**src/rtl/stage_mem_pkg.sv**
```systemverilog
// Shared types for the memory-access pipeline stage.
// Latency: n/a (types only).
// Backpressure: n/a (types only).
package stage_mem_pkg;

   // Bus access sequencer states
   typedef enum logic [1:0] {
      MEM_IDLE  = 2'd0,
      MEM_WAIT  = 2'd1,
      MEM_ERROR = 2'd2
   } MemState;

   // Width of a counter that must reach max_val; never below one bit
   function automatic int cnt_width(input int max_val);
      return (max_val > 0) ? $clog2(max_val + 1) : 1;
   endfunction

endpackage

```
**src/rtl/stage_mem.sv**
```systemverilog
// MEM stage: data-bus load/store with req/ack, branch/jump redirect, MEM/WB register.
// Latency: 1 cycle EX/MEM -> MEM/WB with zero-wait memory, +1 cycle per bus wait state.
// Backpressure: o_stall holds upstream while an access is pending; a hung access locks in MEM_ERROR.
module stage_mem
   import stage_mem_pkg::*;
#(
   parameter int unsigned DATA_DBUS_WIDTH = 32,
   parameter int unsigned ADDR_DBUS_WIDTH = 32,
   parameter int unsigned ADDR_IBUS_WIDTH = 32,
   parameter int unsigned TIMEOUT_CYCLES  = 255
) (
   input  logic                       i_clk,
   input  logic                       i_rst,
   input  logic                       i_valid,
   input  logic [DATA_DBUS_WIDTH-1:0] i_AluOut,
   input  logic [DATA_DBUS_WIDTH-1:0] i_WriteData,
   input  logic                       i_zero,
   input  logic                       i_reg_we,
   input  logic                       i_MemWriteEnable,
   input  logic                       i_MemToReg,
   input  logic [4:0]                 i_WriteReg,
   input  logic [ADDR_IBUS_WIDTH-1:0] i_pc_wdata,
   input  logic                       i_Branch,
   input  logic                       i_Jump,
   output logic [ADDR_DBUS_WIDTH-1:0] o_dbus_addr,
   output logic [DATA_DBUS_WIDTH-1:0] o_dbus_wdata,
   output logic                       o_dbus_we,
   output logic                       o_dbus_req,
   input  logic [DATA_DBUS_WIDTH-1:0] i_dbus_rdata,
   input  logic                       i_dbus_ack,
   output logic                       o_stall,
   output logic                       o_bus_error,
   output logic                       o_pc_sel,
   output logic [ADDR_IBUS_WIDTH-1:0] o_pc_wdata,
   output logic                       o_valid,
   output logic [DATA_DBUS_WIDTH-1:0] o_ReadData,
   output logic [DATA_DBUS_WIDTH-1:0] o_AluOut,
   output logic                       o_reg_we,
   output logic                       o_MemToReg,
   output logic [4:0]                 o_WriteReg
);

   localparam int CNT_W = cnt_width(int'(TIMEOUT_CYCLES));
   localparam logic [CNT_W-1:0] CNT_MAX = CNT_W'(TIMEOUT_CYCLES);

   MemState          state;
   logic [CNT_W-1:0] cnt;
   logic             access;
   logic             load_done;

   assign access = i_valid & (i_MemWriteEnable | i_MemToReg);

   // Bus outputs follow the EX/MEM register; it is frozen while we stall
   assign o_dbus_addr  = i_AluOut[ADDR_DBUS_WIDTH-1:0];
   assign o_dbus_wdata = i_WriteData;
   assign o_dbus_we    = i_MemWriteEnable;
   assign o_pc_wdata   = i_pc_wdata;
   assign o_bus_error  = (state == MEM_ERROR);

   // Request, stall and redirect decode; all forced low while in reset
   always_comb begin
      o_dbus_req = 1'b0;
      o_stall    = 1'b0;
      o_pc_sel   = 1'b0;
      if (!i_rst) begin
         o_pc_sel = i_valid & (i_Jump | (i_Branch & i_zero)) & (state != MEM_ERROR);
         unique case (state)
            MEM_IDLE: begin
               o_dbus_req = access;
               o_stall    = access & ~i_dbus_ack;
            end
            MEM_WAIT: begin
               o_dbus_req = 1'b1;
               o_stall    = access & ~i_dbus_ack;
            end
            MEM_ERROR: o_stall = 1'b1;
            default: ;
         endcase
      end
   end

   // An ack only counts while a request is driven, so stray acks are ignored
   assign load_done = o_dbus_req & i_dbus_ack & i_MemToReg;

   // Access sequencer with wait-state timeout; ack beats timeout on the same cycle
   always_ff @(posedge i_clk) begin
      if (i_rst) begin
         state <= MEM_IDLE;
         cnt   <= '0;
      end else begin
         unique case (state)
            MEM_IDLE: begin
               if (access && !i_dbus_ack) begin
                  state <= MEM_WAIT;
                  cnt   <= CNT_W'(1);
               end
            end
            MEM_WAIT: begin
               if (i_dbus_ack) begin
                  state <= MEM_IDLE;
                  cnt   <= '0;
               end else if ((TIMEOUT_CYCLES != 0) && (cnt == CNT_MAX)) begin
                  state <= MEM_ERROR;
               end else begin
                  cnt <= cnt + CNT_W'(1);
               end
            end
            MEM_ERROR: state <= MEM_ERROR;
            default: begin
               state <= MEM_IDLE;
               cnt   <= '0;
            end
         endcase
      end
   end

   // MEM/WB register: bubble while stalled, otherwise capture the EX/MEM contents
   always_ff @(posedge i_clk) begin
      if (i_rst) begin
         o_valid    <= 1'b0;
         o_reg_we   <= 1'b0;
         o_ReadData <= '0;
         o_AluOut   <= '0;
         o_MemToReg <= 1'b0;
         o_WriteReg <= '0;
      end else if (o_stall) begin
         o_valid  <= 1'b0;
         o_reg_we <= 1'b0;
      end else begin
         o_valid    <= i_valid;
         o_reg_we   <= i_reg_we & i_valid;
         o_AluOut   <= i_AluOut;
         o_MemToReg <= i_MemToReg;
         o_WriteReg <= i_WriteReg;
         if (load_done) o_ReadData <= i_dbus_rdata;
      end
   end

endmodule

```
**config.mk**
```make
export PLATFORM = asap7
export DESIGN_NAME = stage_mem
export DESIGN_NICKNAME = d
export VERILOG_FILES = /design/src/rtl/stage_mem_pkg.sv /design/src/rtl/stage_mem.sv
export SDC_FILE = /design/constraint.sdc
export NUM_CORES = 1
export LEC_CHECK = 0
export BUFFER_PORTS_ARGS = -buffer_cell BUFx4_ASAP7_75t_R
export CAP_MARGIN = 40
export CORE_AREA = 2 2 11.1 15.8
export CORNER = WC
export DETAILED_ROUTE_END_ITERATION = 10
export DIE_AREA = 0 0 13.1 17.8
export PLACE_DENSITY = 0.87
export REMOVE_ABC_BUFFERS = 1
export SLEW_MARGIN = 10
export SYNTH_ARGS = -nofsm -noshare
export SYNTH_HDL_FRONTEND = slang
export SYNTH_SLANG_ARGS = --single-unit
export TNS_END_PERCENT = 10
```
**constraint.sdc**
```tcl
# times in ps, capacitances in fF
create_clock -name i_clk -period 924 [get_ports i_clk]
set_input_delay 231 -clock i_clk [delete_from_list [all_inputs] [get_ports i_clk]]
set_output_delay 231 -clock i_clk [all_outputs]
set_load 1 [all_outputs]
```
**asap7_excerpts/config.mk**
```make
# Some lines of asap7/config.mk
# A value set with ?= is a default, which the design's own settings replace.
export DONT_USE_CELLS          = *x1p*_ASAP7* *xp*_ASAP7*
export DONT_USE_CELLS          += SDF* ICG*
export IO_PLACER_H             ?= M4
export IO_PLACER_V             ?= M5
export PLACE_DENSITY ?= 0.60
export MIN_ROUTING_LAYER       ?= M2
export MIN_CLK_ROUTING_LAYER   ?= M4
export MAX_ROUTING_LAYER       ?= M7
```
**asap7_excerpts/tech.lef**
```lef
# Some lines of asap7/lef/asap7_tech_1x_201209.lef
LAYER M1
  TYPE ROUTING ;
  DIRECTION VERTICAL ;
  PITCH 0.036 ;
  WIDTH 0.018 ;
END M1
LAYER M2
  TYPE ROUTING ;
  DIRECTION HORIZONTAL ;
  WIDTH 0.018 ;
  PITCH 0.045 0.036 ;
END M2
LAYER M3
  TYPE ROUTING ;
  DIRECTION VERTICAL ;
  PITCH 0.036 ;
  WIDTH 0.018 ;
END M3
LAYER M4
  TYPE ROUTING ;
  DIRECTION HORIZONTAL ;
  PITCH 0.048 ;
  WIDTH 0.024 ;
END M4
LAYER M5
  TYPE ROUTING ;
  DIRECTION VERTICAL ;
  PITCH 0.048 ;
  WIDTH 0.024 ;
END M5
LAYER M6
  TYPE ROUTING ;
  DIRECTION HORIZONTAL ;
  PITCH 0.064 ;
  WIDTH 0.032 ;
END M6
LAYER M7
  TYPE ROUTING ;
  DIRECTION VERTICAL ;
  PITCH 0.064 ;
  WIDTH 0.032 ;
  TYPE ROUTING ;
  DIRECTION VERTICAL ;
END M7
# Some lines of asap7/lef/asap7sc7p5t_28_R_1x_220121a.lef
SITE asap7sc7p5t
  CLASS CORE ;
  SIZE 0.054 BY 0.270 ;
END asap7sc7p5t
```
**asap7_excerpts/setRC.tcl**
```tcl
# Some lines of asap7/setRC.tcl
# kohm/um and fF/um, for estimates until the routed wires are extracted.
set_layer_rc -layer M2 -resistance 4.62311E-02 -capacitance 1.84542E-01
set_layer_rc -layer M3 -resistance 3.63251E-02 -capacitance 1.53955E-01
set_layer_rc -layer M4 -resistance 2.03083E-02 -capacitance 1.89434E-01
set_layer_rc -layer M5 -resistance 1.93005E-02 -capacitance 1.71593E-01
set_layer_rc -layer M6 -resistance 1.18619E-02 -capacitance 1.76146E-01
set_layer_rc -layer M7 -resistance 1.25311E-02 -capacitance 1.47030E-01
set_wire_rc -signal -resistance 3.23151E-02 -capacitance 1.73323E-01
set_wire_rc -clock -resistance 5.13971E-02 -capacitance 1.44549E-01
```
**asap7_excerpts/cells.lib**
```liberty
/* Parts of the Liberty data used for synthesis and timing (excerpt, values as in the source).
   Cells: for some kinds of gate, the type with the most total area after synthesis (run 1). Some
   cells of the worst setup path after layout (run 1) are included. Delay tables are given for some
   arcs of that path, cut to the rows and columns near its slews and loads. Where several tables fit
   an arc's edges, the slowest sets its delay; tables that set no delay on this path are left out.
   All files have the units and conditions of the first. Other cells, attributes and tables are
   omitted. */
/* asap7/lib/NLDM/asap7sc7p5t_AO_RVT_SS_nldm_211120.lib.gz */
library (asap7sc7p5t_AO_RVT_SS_nldm_211120) {
  delay_model : table_lookup;
  capacitive_load_unit (1,ff);
  leakage_power_unit : "1pW";
  time_unit : "1ps";
  voltage_unit : "1V";
  nom_temperature : 100;
  nom_voltage : 0.63;
  operating_conditions (PVT_0P63V_100C) {
    process : 1;
    temperature : 100;
    voltage : 0.63;
  }
  cell (AO22x1_ASAP7_75t_R) {
    area : 0.13122;
    leakage_power () {
      value : 1510.12;
    }
    pin (Y) {
      direction : output;
      function : "(A1 * A2) + (B1 * B2)";
    }
    pin (A1) {
      direction : input;
      capacitance : 0.347415;
    }
    pin (A2) {
      direction : input;
      capacitance : 0.380679;
    }
    pin (B1) {
      direction : input;
      capacitance : 0.36981;
    }
    pin (B2) {
      direction : input;
      capacitance : 0.395381;
    }
  }
}
/* asap7/lib/NLDM/asap7sc7p5t_INVBUF_RVT_SS_nldm_220122.lib.gz */
library (asap7sc7p5t_INVBUF_RVT_SS_nldm_211120) {
  lu_table_template (delay_template_7x7_x1) {
    variable_1 : input_net_transition;
    variable_2 : total_output_net_capacitance;
  }
  cell (BUFx2_ASAP7_75t_R) {
    area : 0.0729;
    leakage_power () {
      value : 1885.9;
    }
    pin (Y) {
      direction : output;
      function : "A";
    }
    pin (A) {
      direction : input;
      capacitance : 0.5065;
    }
  }
  cell (BUFx4_ASAP7_75t_R) {
    area : 0.10206;
    pin (Y) {
      direction : output;
      function : "A";
      timing () {
        related_pin : "A";
        timing_sense : positive_unate;
        timing_type : combinational;
        cell_rise (delay_template_7x7_x1) {
          index_1 ("5, 10, 20");
          index_2 ("5.76, 11.52, 23.04");
          values ( \
            "39.4729, 49.7849, 68.8996", \
            "41.2353, 51.5408, 70.6716", \
            "44.8562, 55.1494, 74.2905" \
          );
        }
        cell_fall (delay_template_7x7_x1) {
          index_1 ("20, 40, 80");
          index_2 ("2.88, 5.76");
          values ( \
            "44.8485, 50.4083", \
            "52.3152, 57.8161", \
            "66.2139, 71.813" \
          );
        }
      }
    }
    pin (A) {
      direction : input;
      capacitance : 0.511385;
    }
  }
  cell (INVx1_ASAP7_75t_R) {
    area : 0.04374;
    pin (Y) {
      direction : output;
      function : "!A";
      timing () {
        related_pin : "A";
        timing_sense : negative_unate;
        timing_type : combinational;
        cell_fall (delay_template_7x7_x1) {
          index_1 ("40, 80, 160");
          index_2 ("2.88, 5.76");
          values ( \
            "31.9242, 45.8725", \
            "44.0278, 61.344", \
            "60.0924, 84.6722" \
          );
        }
      }
    }
    pin (A) {
      direction : input;
      capacitance : 0.578766;
    }
  }
}
/* asap7/lib/NLDM/asap7sc7p5t_OA_RVT_SS_nldm_211120.lib.gz */
library (asap7sc7p5t_OA_RVT_SS_nldm_211120) {
  lu_table_template (delay_template_7x7_x1) {
    variable_1 : input_net_transition;
    variable_2 : total_output_net_capacitance;
  }
  cell (OA211x2_ASAP7_75t_R) {
    area : 0.11664;
    pin (Y) {
      direction : output;
      function : "(A1 * B * C) + (A2 * B * C)";
      timing () {
        related_pin : "B";
        timing_sense : positive_unate;
        timing_type : combinational;
        when : "(A1 * !A2 * C)";
        cell_fall (delay_template_7x7_x1) {
          index_1 ("40, 80");
          index_2 ("5.76, 11.52, 23.04");
          values ( \
            "80.9167, 97.4909, 126.978", \
            "96.0934, 112.694, 142.186" \
          );
        }
      }
    }
    pin (A1) {
      direction : input;
      capacitance : 0.452518;
    }
    pin (A2) {
      direction : input;
      capacitance : 0.481403;
    }
    pin (B) {
      direction : input;
      capacitance : 0.364942;
    }
    pin (C) {
      direction : input;
      capacitance : 0.375156;
    }
  }
}
/* asap7/lib/NLDM/asap7sc7p5t_SEQ_RVT_SS_nldm_220123.lib */
library (asap7sc7p5t_SEQ_RVT_SS_nldm_220123) {
  cell (DFFHQNx1_ASAP7_75t_R) {
    area : 0.2916;
    leakage_power () {
      value : 3148.24;
    }
    pin (QN) {
      direction : output;
      function : "IQN";
    }
    pin (CLK) {
      direction : input;
      capacitance : 0.446638;
    }
    pin (D) {
      direction : input;
      capacitance : 0.524726;
    }
    ff (IQN,IQNN) {
      clocked_on : "CLK";
      next_state : "!D";
    }
  }
}
```
* After elaboration in Yosys (flattened, before gate mapping)
Index checks and enable logic that the tools add are counted.
** Storage, ports and cells
- Bits in registers :: 82
- Input port bits :: 143
** Cells by class
- Add/sub/neg operators :: 1
- Eq/ne operators :: 7
- Multiplexer cells :: 13
- Bitwise operators :: 13
- Reduce and logical (&&, ||, !) cells :: 8
** Operator list (count)
- 8-bit 2-to-1 mux :: 3
- 8-bit one-hot mux with 3 select lines :: 1
- 8-bit by 1-bit adder with 8-bit output, second input constant :: 1
- 1-bit bitwise AND :: 8
- 8-bit == test, second input constant :: 1
- 2-bit 2-to-1 mux :: 3
- 3-bit inequality test, second input constant :: 2
- 2-bit one-hot mux with 3 select lines :: 1
- 2-bit inequality test, second input constant :: 2
- 1-bit one-hot mux with 2 select lines :: 2
- 2-bit AND reduction :: 2
- 2-bit OR reduction :: 2
- 1-bit 2-to-1 mux :: 3
- 1-bit NOT :: 3
- 3-bit AND reduction :: 1
- 2-bit by 1-bit == test with 1-bit output, second input constant :: 1
- 2-bit == test, second input constant :: 1
- 2-bit logical NOT :: 1
- 1-bit bitwise OR :: 2
- 1-bit logical AND :: 1
- 1-bit logical NOT :: 1

* Longest topological paths before layout
Gate-level depths: netlist (run 1).
- Depth in word-level cells :: 7
- Depth in mapped cells :: 7
- Depth with buffers taken out :: 4

* Worst setup path after synthesis (run 1)
No wires, ideal clock.
- Kind :: input to output
- Start point :: in i_dbus_ack
- End point :: out o_stall
- Arrival time :: 446.8 ps
- Required time :: 693.0 ps
- Slack :: 246.2 ps
- Stages :: 5
- Buffers on the path :: 3
- Cells stage by stage :: BUFx5 -> OR3x1 -> AOI21x1 -> BUFx2 -> BUFx2
** On the way
- Word-level cells in the longest chain between the ends :: 4
** Ends and longest elaborated chain
- start: declaration :: RTL line stage_mem.sv:30 : input logic i_dbus_ack,
- 1-bit NOT :: RTL line stage_mem.sv:70, stage_mem.sv:74
- 1-bit bitwise AND :: RTL line stage_mem.sv:70, stage_mem.sv:74
- 1-bit one-hot mux with 2 select lines :: RTL line stage_mem.sv:67 : unique case (state)
- 1-bit 2-to-1 mux :: RTL line stage_mem.sv:65 : if (!i_rst) begin
- end: declaration :: RTL line stage_mem.sv:31 : output logic o_stall,
Every way passes these cells.

* Worst setup path in the final report (run 1)
- Start point :: in i_rst
- End point :: out o_dbus_req
** On the way
- Word-level cells in the longest chain between the ends :: 1
** Ends and longest elaborated chain
- start: declaration :: RTL line stage_mem.sv:13 : input logic i_rst,
- 1-bit 2-to-1 mux :: RTL line stage_mem.sv:65
- end: declaration :: RTL line stage_mem.sv:28 : output logic o_dbus_req,
Every way passes these cells.

* Cells and area after synthesis (run 1), for the excerpt's cell types
** Instances and area
- DFFHQNx1 :: count 82, area 23.911 sq um
- BUFx2 :: count 121, area 8.821 sq um
- AO22x1 :: count 38, area 4.986 sq um
- INVx1 :: count 82, area 3.587 sq um
- OA211x2 :: count 4, area 0.467 sq um
- other types (24) :: count 153, area 15.192 sq um
- total :: count 480, area 56.964 sq um

* Slew, load and delay along the final worst setup path (run 1)
Extracted parasitics: loads include the wires, and delays are computed at the effective capacitance, not at the whole load.
** Launch
- Kind :: input to output
- Arrival at the input port :: 231.0 ps
** Arcs
- BUFx4 :: arc A->Y, edges rise->rise, input wire delay 0.1 ps, input transition 0.2 ps, fanout 13, output load 13.60 fF, arc delay 49.8 ps
- INVx1 :: arc A->Y, edges rise->fall, input wire delay 4.2 ps, input transition 62.3 ps, fanout 8, output load 5.04 fF, arc delay 50.2 ps
- OA211x2 :: arc B->Y, edges fall->fall, input wire delay 0.3 ps, input transition 64.4 ps, fanout 17, output load 10.82 fF, arc delay 102.9 ps
- BUFx4 :: arc A->Y, edges fall->fall, input wire delay 2.9 ps, input transition 76.0 ps, fanout 1, output load 1.26 fF, arc delay 61.7 ps
** At the end point
- Arrival time :: 503.1 ps
- Required time :: 693.0 ps
- Slack :: 189.9 ps

==> results by group, run 1 <==
Die
  • Die W: 13.10 um
  • Cell Rows: 50
  • Core Box Area: 121.7 um^2
  • Initial core utilization: 46.79%
  • Die area: 233.2 um^2
  • Die Span Y: 17.80 um
  • Ports: 316

Power
  • Clock power frac: 32.0%
  • Internal power: 0.0001346 W
  • Total power: 0.0001787 W
  • Worst VDD drop: 1.132 mV
  • Pwr dens: 2496 mW/mm^2
  • Psw: 0.00004319 W
  • Sw Share: 24.16%
  • Sequential share of power: 50.0%
  • P_leak: 992.6 nW
  • Logic pwr share: 18.0%

Timing
  • Final period util: 79.44%
  • Worst-Margin Slew: 230.1 ps
  • Fin. Hold Viols: 0
  • Clk_skew: 6.577 ps
  • Fmax: 1362 MHz
  • RSZ-0062 raised after global routing: no
  • Final setup TNS: 0 ps
  • Setup-failing EPs final: 0
  • Period minus WS final: 734.1 ps
  • Max Slew Vio Count: 0
  • Worst slew margin: 28.09%

Synthesis
  • Seq cells post-synth: 82
  • Compound-Gate Fraction of Synth Area: 19.71%
  • Synth top area share: 41.98%
  • Simple-gate share of the synthesized area: 14.95%
  • Syn. warnings: 1
  • Area share of fa/ha/maj cells after synthesis: 0%
  • Sequential area share after synthesis: 41.98%
  • Yosys cell types: 29
  • Main combinational cell family by area after synthesis: buffers and inverters
  • Cell Area, Synth: 56.96 um^2
  • Syn_area_per_cell: 0.1187 um^2
  • Synth Instances: 480
  • Area contributors post-synth: DFFHQNx1, BUFx2, AO22x1
  • Cell taking the most area after synthesis: DFFHQNx1
  • Post-synthesis xor/xnor area fraction: 0%

Worst setup path
  • Critical Path RT: 693 ps
  • Number of buffers and inverters on the critical path: 3
  • Critical path, cell by cell: BUFx4 -> INVx1 -> OA211x2 -> BUFx4
  • Reg2reg setup slack: 395 ps
  • CP dominant cell by count: BUFx4
  • Crit end category: output port
  • CP Max Fanout: 17
  • Biggest cell delay along the critical path: 103 ps
  • Slowest CP cell: OA211x2
  • CP top delay family: buffers and inverters
  • Setup crit start kind: input pin
  • WP data arrival: 503 ps
  • CP Class: in2out

Global routing
  • Largest net degree at the start of global routing: 39
  • Vias in the first global route: 4,110
  • Global-route wire length before repair: 2668 um
  • GRT Total Usage: 9.430%
  • GRT overflow: 0

CTS
  • Clock Path Buffers: 2
  • Clk slew on worst S/H paths: 38 ps
  • TritonCTS Sinks: 82
  • CTS H-tree lvls: 3
  • Hold buffers post-CTS: 0
  • Num CTS Buffers: 9
  • Root Driver: BUFx4
  • Clock latency on the worst-skew pair: 92 ps
  • TritonCTS clock tree: done
  • Post-CTS sizing: 0
  • Post-CTS Setup Repair Bufs: 0

Job
  • Max Cap Viol: 0

Place
  • Post-DP HPWL: 1600 um
  • Port buffer count: 187
  • Area of placed instances: 69.60 um^2
  • Cells after DPL: 644
  • RePlAce Congestion: 0.5554

Drt
  • Vias/cell: 6.365
  • Wirelength per Cell: 2.880 um
  • Post-Route WL: 1901 um
  • Drt pass-1 iters: 3
  • DRT antenna net count: 0
  • DRC: 0
  • Via count: 4,201
  • Starting DRT DRC Count: 57

Cells and area
  • Util after Layout: 58.81%
  • N_diodes: 0
  • Final instance area: 71.60 um^2
  • Share of cells above drive strength 1: 40.89%
  • Area growth syn-to-layout: 25.70%
  • Layout Nets: 698
  • Fin cells: 660

Hold path
  • HP Class: reg2reg

Status
  • Status: completed
[placed cells by master (no fill, tap or decap), drive strengths merged]
master / n
AND3: 35
OR3: 4
DFFHQN: 82
NAND2: 2
NOR3: 2
AO31: 2
NOR2: 34
AOI21: 6
AO21: 35
INV: 86
AND2: 3
BUF: 204
OA211: 4
OAI22: 1
OAI21: 3
OA31: 2
OA21: 4
OR4: 3
OR2: 1
AND4: 4
AO22: 38
OR5: 4
AOI221: 1
[cell usage after synthesis]
library cell and count:
OAI21x1 3, AND4x2 1, INVx1 82, DFFHQNx1 82
AND4x1 3, AND2x2 3, OAI22x1 1, BUFx6f 3
OR5x1 1, AOI21x1 6, OA31x2 2, OR5x2 3
OA211x2 4, OR2x4 1, AND3x1 35, NOR2x1 34
OR3x1 4, AO21x1 35, AO31x2 2, BUFx5 3
AO22x1 38, BUFx4f 1, NOR3x1 2, AOI221x1 1
OR4x1 2, OA21x2 4, BUFx2 121, OR4x2 1
NAND2x1 2
[registers in the layout, indices dropped and copies added, names as in the netlist]
name and cells:
o_valid 1, o_ReadData 32, cnt 8, o_AluOut 32
state 2, o_WriteReg 5, o_MemToReg 1, o_reg_we 1
[power groups by stage]
stage | logic, W | registers (W) | clock network [W]
6_report | 0.0000322 | 0.0000893 | 0.0000573
5_1_grt | 0.0000338 | 0.0000894 | 0.0000603
4_1_cts | 0.0000325 | 0.0000893 | 0.0000579
3_5_place_dp | 0.0000324 | 0.0000926 | 0
3_3_place_gp | 0.0000320 | 0.0000925 | 0
2_1_floorplan | 0.0000107 | 0.0000923 | 0
[logic make-up after synthesis]
kind of cell	after synthesis
buffers and inverters	210
DFF	82
AOI/OAI and AO/OA	96
and+or+nand+nor	92
[final timing paths]
check | start | to | cells after the start
max | i_rst | o_dbus_req | 4
min | cnt[7]$_SDFFE_PP0P_ | cnt[7]$_SDFFE_PP0P_ | 1
max reg2reg | state[0]$_SDFFE_PP0P_ | o_ReadData[5]$_SDFFE_PP0P_ | 5
min reg2reg | cnt[7]$_SDFFE_PP0P_ | cnt[7]$_SDFFE_PP0P_ | 1
[metrics by stage]
step,hold slack (ps),setup WS (ps)
after CTS,92.50,193.4
after floorplan,84.92,269.3
after global placement,89.73,199.2
final,91.67,189.9
after global routing,99.55,182.3
after detailed placement,91.20,194.0
[layer usage]
metal / share of wire [%] / wire length, um / GRT usage [%]
M2: 28 / 525 / 15.27
M3: 31 / 582 / 12.55
M4: 26 / 488 / 12.00
M5: 9.5 / 181 / 4.997
M6: 6.4 / 122 / 6.284
M7: 0 / 0 / 0
[final cells by class]
class | instances | area [um^2]
inverters | 82 | 3.587
well taps | 100 | 2.916
clock buffers | 12 | 1.633
clock inverters | 4 | 0.3645
flip-flops and latches | 82 | 23.91
repair buffers | 192 | 19.45
multi-input cells | 188 | 19.74
fillers | 600 | 50.14
No activity file was read; power rests on OpenSTA's default activity.
==> inputs of run 2 (changes only) <==
CORE_AREA = 2 2 12 17.2   (was 2 2 11.1 15.8)
DIE_AREA = 0 0 14 19.2   (was 0 0 13.1 17.8)
PLACE_DENSITY = 0.77   (was 0.87)
clock period = 630 ps   (was 924 ps; I/O delays follow)
==> run 2 against run 1 <==
Net effect:
- core utilization shrank 9.9 points
- clock-buffer cell count grew 2
- via count grew 1.5%
- routed wire length grew 3.8%
- critical path depth is the same
- final cell count grew 1.7%
- sequential cell count is the same
- clock skew grew 0.085 ps
- register-to-register slack lost 230 ps
- first-iteration DRC count grew 39%
- total power grew 49%
- sequential power grew 47%
==> results by group, run 2 (synthesis gave the netlist of run 1 again) <==
Cells and area
  • Fin cells: 671 (was 660)
  • Biggest regs: o_AluOut: 32 flops, o_ReadData: 32 flops, cnt: 8 flops (unchanged)
  • Most frequent cells in the layout: BUFx4, INVx1, DFFHQNx1 (unchanged)
  • N_diodes: 0 (unchanged)
  • Layout Nets: 699 (was 698)
  • Most common cell after layout, fill and taps aside: BUFx4 (unchanged)
  • Filler cells: 734 (was 600)
  • Area growth syn-to-layout: 26.70% (was 25.70%)
  • Util after Layout: 48.91% (was 58.81%)
  • Share of cells above drive strength 1: 41.00% (was 40.89%)

Timing
  • Worst-Margin Slew: 223.4 ps (was 230.1 ps)
  • Fin. Hold Viols: 0 (unchanged)
  • Max Slew Vio Count: 0 (unchanged)
  • Worst hold margin: 89.67 ps (was 91.67 ps)
  • Clk_skew: 6.662 ps (was 6.577 ps)
  • Fmax: 1713 MHz
  • Worst slew margin: 30.18% (was 28.09%)
  • Period minus WS final: 583.9 ps
  • Final setup margin: 46.14 ps (was 189.9 ps)
  • RSZ-0062 raised after global routing: no (unchanged)
  • Final setup TNS: 0 ps (unchanged)
  • Final period util: 92.68%
  • Setup-failing EPs final: 0 (unchanged)

Drt
  • DR WL M3: 604 um (was 582 um)
  • DRT antenna net count: 0 (unchanged)
  • Vias/cell: 6.355 (was 6.365)
  • Starting DRT DRC Count: 79 (was 57)
  • Post-Route WL: 1974 um (was 1901 um)
  • Via count: 4,264 (was 4,201)
  • WL M2: 589 um (was 525 um)
  • DRC: 0 (unchanged)
  • Drt pass-1 iters: 3 (unchanged)
  • Wirelength per Cell: 2.942 um (was 2.880 um)
  • WL M4: 473 um (was 488 um)

Die
  • Cell Rows: 55 (was 50)
  • Die W: 14 um (was 13.10 um)
  • Die Span Y: 19.20 um (was 17.80 um)
  • Die area: 268.8 um^2 (was 233.2 um^2)
  • Core Box Area: 147.6 um^2 (was 121.7 um^2)
  • Initial core utilization: 38.61% (was 46.79%)
  • Ports: 316 (unchanged)

Place
  • Worst slack, placed: 93.68 ps (was 194.0 ps)
  • Port buffer count: 187 (unchanged)
  • Cells after DPL: 655 (was 644)
  • RePlAce Congestion: 0.5306 (was 0.5554)
  • Post-DP HPWL: 1631 um (was 1600 um)

Hold path
  • WHS Path Cells: 1 (unchanged)
  • Hold Path End: cnt[7]$_SDFFE_PP0P_ (unchanged)
  • Hold path startpoint: cnt[7]$_SDFFE_PP0P_ (unchanged)
  • HP Class: reg2reg (unchanged)

Power
  • Clock power frac: 33.0% (was 32.0%)
  • Internal power: 0.0002033 W (was 0.0001346 W)
  • Psw: 0.00006156 W (was 0.00004319 W)
  • P_leak: 1000 nW (was 992.6 nW)
  • Logic pwr share: 17.7% (was 18.0%)
  • Pwr dens: 3684 mW/mm^2 (was 2496 mW/mm^2)
  • Sw Share: 23.16% (was 24.16%)
  • Worst VDD drop: 1.783 mV (was 1.132 mV)
  • Sequential share of power: 49.2% (was 50.0%)

Worst setup path
  • CP top delay family: simple AND/OR/NAND/NOR gates (was buffers and inverters)
  • Critical path, cell by cell: INVx1 -> NAND2x1 -> AND4x1 -> BUFx4 (was BUFx4 -> INVx1 -> OA211x2 -> BUFx4)
  • Setup crit start kind: flop (was input pin)
  • Reg-to-reg endpoint: o_AluOut[26]$_SDFFE_PP0N_ (was o_ReadData[5]$_SDFFE_PP0P_)
  • CP Class: reg2out (was in2out)
  • WP data arrival: 426 ps (was 503 ps)
  • Reg2reg start: state[1]$_SDFFE_PP0P_ (was state[0]$_SDFFE_PP0P_)
  • Biggest cell delay along the critical path: 105 ps (was 103 ps)
  • Number of buffers and inverters on the critical path: 2 (was 3)
  • CP Max Fanout: 8 (was 17)
  • R2R cell count: 5 (unchanged)
  • Slowest CP cell: DFFHQNx1 (was OA211x2)
  • Critical path depth in cells: 4 (unchanged)
  • Reg2reg setup slack: 160 ps (was 395 ps)
  • Critical Path RT: 473 ps (was 693 ps)
  • Crit end category: output port (unchanged)

CTS
  • Root Driver: BUFx4 (unchanged)
  • Post-CTS Setup Repair Bufs: 0 (unchanged)
  • Num CTS Buffers: 9 (unchanged)
  • CTS H-tree lvls: 3 (unchanged)
  • Clock latency on the worst-skew pair: 92 ps (about the same)
  • TritonCTS Sinks: 82 (unchanged)
  • Hold buffers post-CTS: 0 (unchanged)
  • Post-CTS sizing: 0 (unchanged)
  • Clock Path Buffers: 2 (unchanged)
  • Clk slew on worst S/H paths: 37 ps (was 38 ps)
  • TritonCTS clock tree: done (unchanged)

Global routing
  • Vias in the first global route: 4,112 (was 4,110)
  • Global-route wire length before repair: 2763 um (was 2668 um)
  • Largest net degree at the start of global routing: 39 (unchanged)
  • GRT Total Usage: 8.446% (was 9.430%)
  • GRT overflow: 0 (unchanged)

Status
  • Status: completed (unchanged)

Job
  • Max Cap Viol: 0 (unchanged)
-- run 2: cell type report --
cell class	instances	area, um^2	area share (%)
Sequential cell	82	23.91	33.13
Multi-Input combinational cell	188	19.74	27.35
Timing Repair Buffer	193	19.62	27.19
Inverter	82	3.587	4.970
Tap cell	110	3.208	4.444
Clock buffer	14	1.954	2.707
Clock inverter	2	0.1458	0.2020
-- run 2: per-layer routing --
layer  vias to the layer above  global-route usage (%)  share of wire (%)
M1                        1597                       -                  -
M2                        2073                   14.03                 30
M3                         326                   11.39                 31
M4                         164                   10.75                 24
M5                          90                   3.221                8.0
M6                          14                   6.303                7.4
M7                           -                       0              0.051
-- run 2: how the worst max path moves through the flow --
stage                                startpoint  slack (ps)                     endpoint
final                     state[1]$_SDFFE_PP0P_          46                     o_pc_sel
after global routing      state[1]$_SDFFE_PP0P_          25                     o_pc_sel
after CTS                 state[1]$_SDFFE_PP0P_          44                     o_pc_sel
after detailed placement                  i_rst          94  o_ReadData[10]$_SDFFE_PP0P_
after global placement                    i_rst          98  o_ReadData[17]$_SDFFE_PP0P_
after floorplan                           i_rst         100   o_ReadData[0]$_SDFFE_PP0P_
-- run 2: through the flow --
step | cell area [um^2] | power (W)
after floorplan | 47.24 | 0.0001509
after global placement | 70.07 | 0.0001831
after CTS | 72.17 | 0.0002685
final | 72.17 | 0.0002658
after global routing | 72.17 | 0.0002738
after detailed placement | 70.07 | 0.0001834
-- run 2: power by group through the flow --
stage | registers [W] | logic [W] | clock network (W)
after floorplan | 0.000135 | 0.0000156 | 0
after global placement | 0.000136 | 0.0000474 | 0
after CTS | 0.000131 | 0.0000480 | 0.0000896
final | 0.000131 | 0.0000472 | 0.0000878
after detailed placement | 0.000136 | 0.0000477 | 0
after global routing | 0.000131 | 0.0000497 | 0.0000931
==> inputs of run 3 (changes only) <==
BUFFER_PORTS_ARGS = default   (was -buffer_cell BUFx4_ASAP7_75t_R)
CORE_AREA = 2 2 10.9 15.4   (was 2 2 12 17.2)
DIE_AREA = 0 0 12.9 17.4   (was 0 0 14 19.2)
DONT_BUFFER_PORTS = 1   (was default)
PLACE_DENSITY = 0.69   (was 0.77)
REMOVE_ABC_BUFFERS = default   (was 1)
==> run 3 against run 2 <==
Net effect:
- clock skew fell by 0.45 ps
- cell area fell by 27%
- largest power group unchanged
- hold slack got worse by 36 ps
- first-iteration DRC count fell by 39%
- die area fell by 16%
- highest routed layer is now M6
- critical endpoint is now o_stall
- core utilization fell by 3.8 points
- combinational power fell by 60%
==> results by group, run 3 (synthesis gave the netlist of run 1 again) <==
Status
  • Status: completed (unchanged)

Die
  • Die Span Y: 17.40 um (was 19.20 um)
  • Die area: 224.5 um^2 (was 268.8 um^2)
  • Cell Rows: 49 (was 55)
  • Core Box Area: 116.5 um^2 (was 147.6 um^2)
  • Die W: 12.90 um (was 14 um)
  • Ports: 316 (unchanged)
  • Initial core utilization: 48.92% (was 38.61%)

Power
  • Total power: 0.0002361 W (was 0.0002658 W)
  • Clock power frac: 36.6% (was 33.0%)
  • Internal power: 0.0001825 W (was 0.0002033 W)
  • P_leak: 574.1 nW (was 1000 nW)
  • Sw Share: 22.44% (was 23.16%)
  • Psw: 0.00005298 W (was 0.00006156 W)
  • Logic pwr share: 7.9% (was 17.7%)
  • Worst VDD drop: 1.205 mV (was 1.783 mV)
  • Pwr dens: 4489 mW/mm^2 (was 3684 mW/mm^2)
  • Sequential share of power: 55.5% (was 49.2%)

Worst setup path
  • CP Class: reg2out (unchanged)
  • Critical path, cell by cell: INVx1 -> OR3x1 -> AOI21x1 (was INVx1 -> NAND2x1 -> AND4x1 -> BUFx4)
  • WP data arrival: 413 ps (was 426 ps)
  • Reg2reg start: state[1]$_SDFFE_PP0P_ (unchanged)
  • Setup crit start kind: flop (unchanged)
  • Biggest cell delay along the critical path: 105 ps (about the same)
  • Reg2reg setup slack: 151 ps (was 160 ps)
  • Crit end category: output port (unchanged)
  • Slowest CP cell: DFFHQNx1 (unchanged)
  • R2R cell count: 5 (unchanged)
  • Critical Path RT: 473 ps (about the same)
  • CP Max Fanout: 14 (was 8)
  • Reg-to-reg endpoint: o_WriteReg[1]$_SDFFE_PP0N_ (was o_AluOut[26]$_SDFFE_PP0N_)

Cells and area
  • Layout Nets: 511 (was 699)
  • Biggest regs: o_AluOut: 32 flops, o_ReadData: 32 flops, cnt: 8 flops (unchanged)
  • N_diodes: 0 (unchanged)
  • Final instance area: 52.59 um^2 (was 72.17 um^2)
  • Area growth syn-to-layout: -7.678% (was 26.70%)
  • Fin cells: 471 (was 671)
  • Util after Layout: 45.16% (was 48.91%)
  • Most frequent cells in the layout: INVx1, DFFHQNx1, AO22x1 (was BUFx4, INVx1, DFFHQNx1)
  • Share of cells above drive strength 1: 11.26% (was 41.00%)

Drt
  • DRT antenna net count: 0 (unchanged)
  • Post-Route WL: 1175 um (was 1974 um)
  • Starting DRT DRC Count: 48 (was 79)
  • Vias/cell: 7.087 (was 6.355)
  • DRC: 0 (unchanged)
  • Wirelength per Cell: 2.495 um (was 2.942 um)
  • Via count: 3,338 (was 4,264)
  • Drt pass-1 iters: 4 (was 3)

Timing
  • Worst-Margin Slew: 170.7 ps (was 223.4 ps)
  • Clk_skew: 6.215 ps (was 6.662 ps)
  • Fin. Hold Viols: 0 (unchanged)
  • Setup-failing EPs final: 0 (unchanged)
  • Final period util: 90.54% (was 92.68%)
  • Fmax: 1753 MHz (was 1713 MHz)
  • Worst slew margin: 46.66% (was 30.18%)
  • Max Slew Vio Count: 0 (unchanged)
  • Final setup TNS: 0 ps (unchanged)
  • Period minus WS final: 570.4 ps (was 583.9 ps)
  • RSZ-0062 raised after global routing: no (unchanged)

Global routing
  • Global-route wire length before repair: 1687 um (was 2763 um)
  • GRT Total Usage: 5.947% (was 8.446%)
  • Vias in the first global route: 3,019 (was 4,112)
  • Largest net degree at the start of global routing: 39 (unchanged)
  • GRT overflow: 0 (unchanged)

Job
  • Max Cap Viol: 0 (unchanged)

Place
  • Cells after DPL: 455 (was 655)
  • RePlAce Congestion: 0.5544 (was 0.5306)
  • Post-DP HPWL: 911.1 um (was 1631 um)
  • Area of placed instances: 50.49 um^2 (was 70.07 um^2)
  • Port buffer count: 0 (was 187)

Hold path
  • HP Class: in2reg (was reg2reg)
  • Hold Path End: state[1]$_SDFFE_PP0P_ (was cnt[7]$_SDFFE_PP0P_)
  • Hold path startpoint: i_rst (was cnt[7]$_SDFFE_PP0P_)
  • WHS Path Cells: 1 (unchanged)

CTS
  • Clk slew on worst S/H paths: 36 ps (was 37 ps)
  • Num CTS Buffers: 9 (unchanged)
  • Hold buffers post-CTS: 0 (unchanged)
  • Root Driver: BUFx4 (unchanged)
  • Clock latency on the worst-skew pair: 91 ps (was 92 ps)
  • TritonCTS Sinks: 82 (unchanged)
  • TritonCTS clock tree: done (unchanged)
  • Post-CTS sizing: 0 (unchanged)
  • Clock Path Buffers: 2 (unchanged)
  • CTS H-tree lvls: 3 (unchanged)
  • Post-CTS Setup Repair Bufs: 0 (unchanged)

Synthesis
  • Syn_nets: 623
==> run 3: cell count changes in the layout (fill, tap and decap cells not counted), sizes merged <==
cell | previous run | this run
BUF | 207 | 19
==> run 3: cell type report <==
class                           count  area, um^2
Tap cell                           98       2.858
Sequential cell                    82       23.91
Inverter                           82       3.587
Fill cell                         570       63.86
Clock inverter                      2      0.1458
Timing Repair Buffer                5      0.3937
Clock buffer                       14       1.954
Multi-Input combinational cell    188       19.74
==> run 3: power by group through the flow <==
stage / combinational, W / sequential (W) / clock, W
5_1_grt: 0.0000201 / 0.000131 / 0.0000918
2_1_floorplan: 0.0000289 / 0.000135 / 0
3_3_place_gp: 0.0000189 / 0.000136 / 0
3_5_place_dp: 0.0000189 / 0.000136 / 0
4_1_cts: 0.0000191 / 0.000131 / 0.0000881
6_report: 0.0000187 / 0.000131 / 0.0000864
==> run 3: per-layer routing <==
layer,up-vias,GRT usage (%),wire (um)
M1,1221,-,-
M2,1581,11.03,381
M3,333,9.640,438
M4,159,6.056,253
M5,44,2.742,90
M6,0,0.7561,11
M7,-,0,0
==> run 3: worst max-delay path by stage <==
stage                     startpoint                         to  slack, ps  depth (start not counted)
3_3_place_gp                 i_valid  o_AluOut[27]$_SDFFE_PP0N_        147                          5
5_1_grt        state[1]$_SDFFE_PP0P_                    o_stall         34                          3
3_5_place_dp                 i_valid  o_AluOut[29]$_SDFFE_PP0N_        144                          5
2_1_floorplan             i_dbus_ack                    o_stall         99                          5
4_1_cts        state[1]$_SDFFE_PP0P_                    o_stall         59                          3
6_report       state[1]$_SDFFE_PP0P_                    o_stall         60                          3
==> run 3: critical path, delay by kind of cell, from the launching register on <==
family / cells / cell delay (ps)
buffers and inverters: 1 / 59
AOI/OAI and AO/OA: 1 / 80
and+or+nand+nor: 1 / 75
DFF: 1 / 105
==> run 3: stage by stage <==
stage | setup slack, ps | hold WS, ps
after CTS | 58.63 | 49.46
after floorplan | 99.22 | 86.23
after global placement | 146.8 | 88.49
final | 59.62 | 53.72
after detailed placement | 144.0 | 89.07
after global routing | 34.47 | 45.83
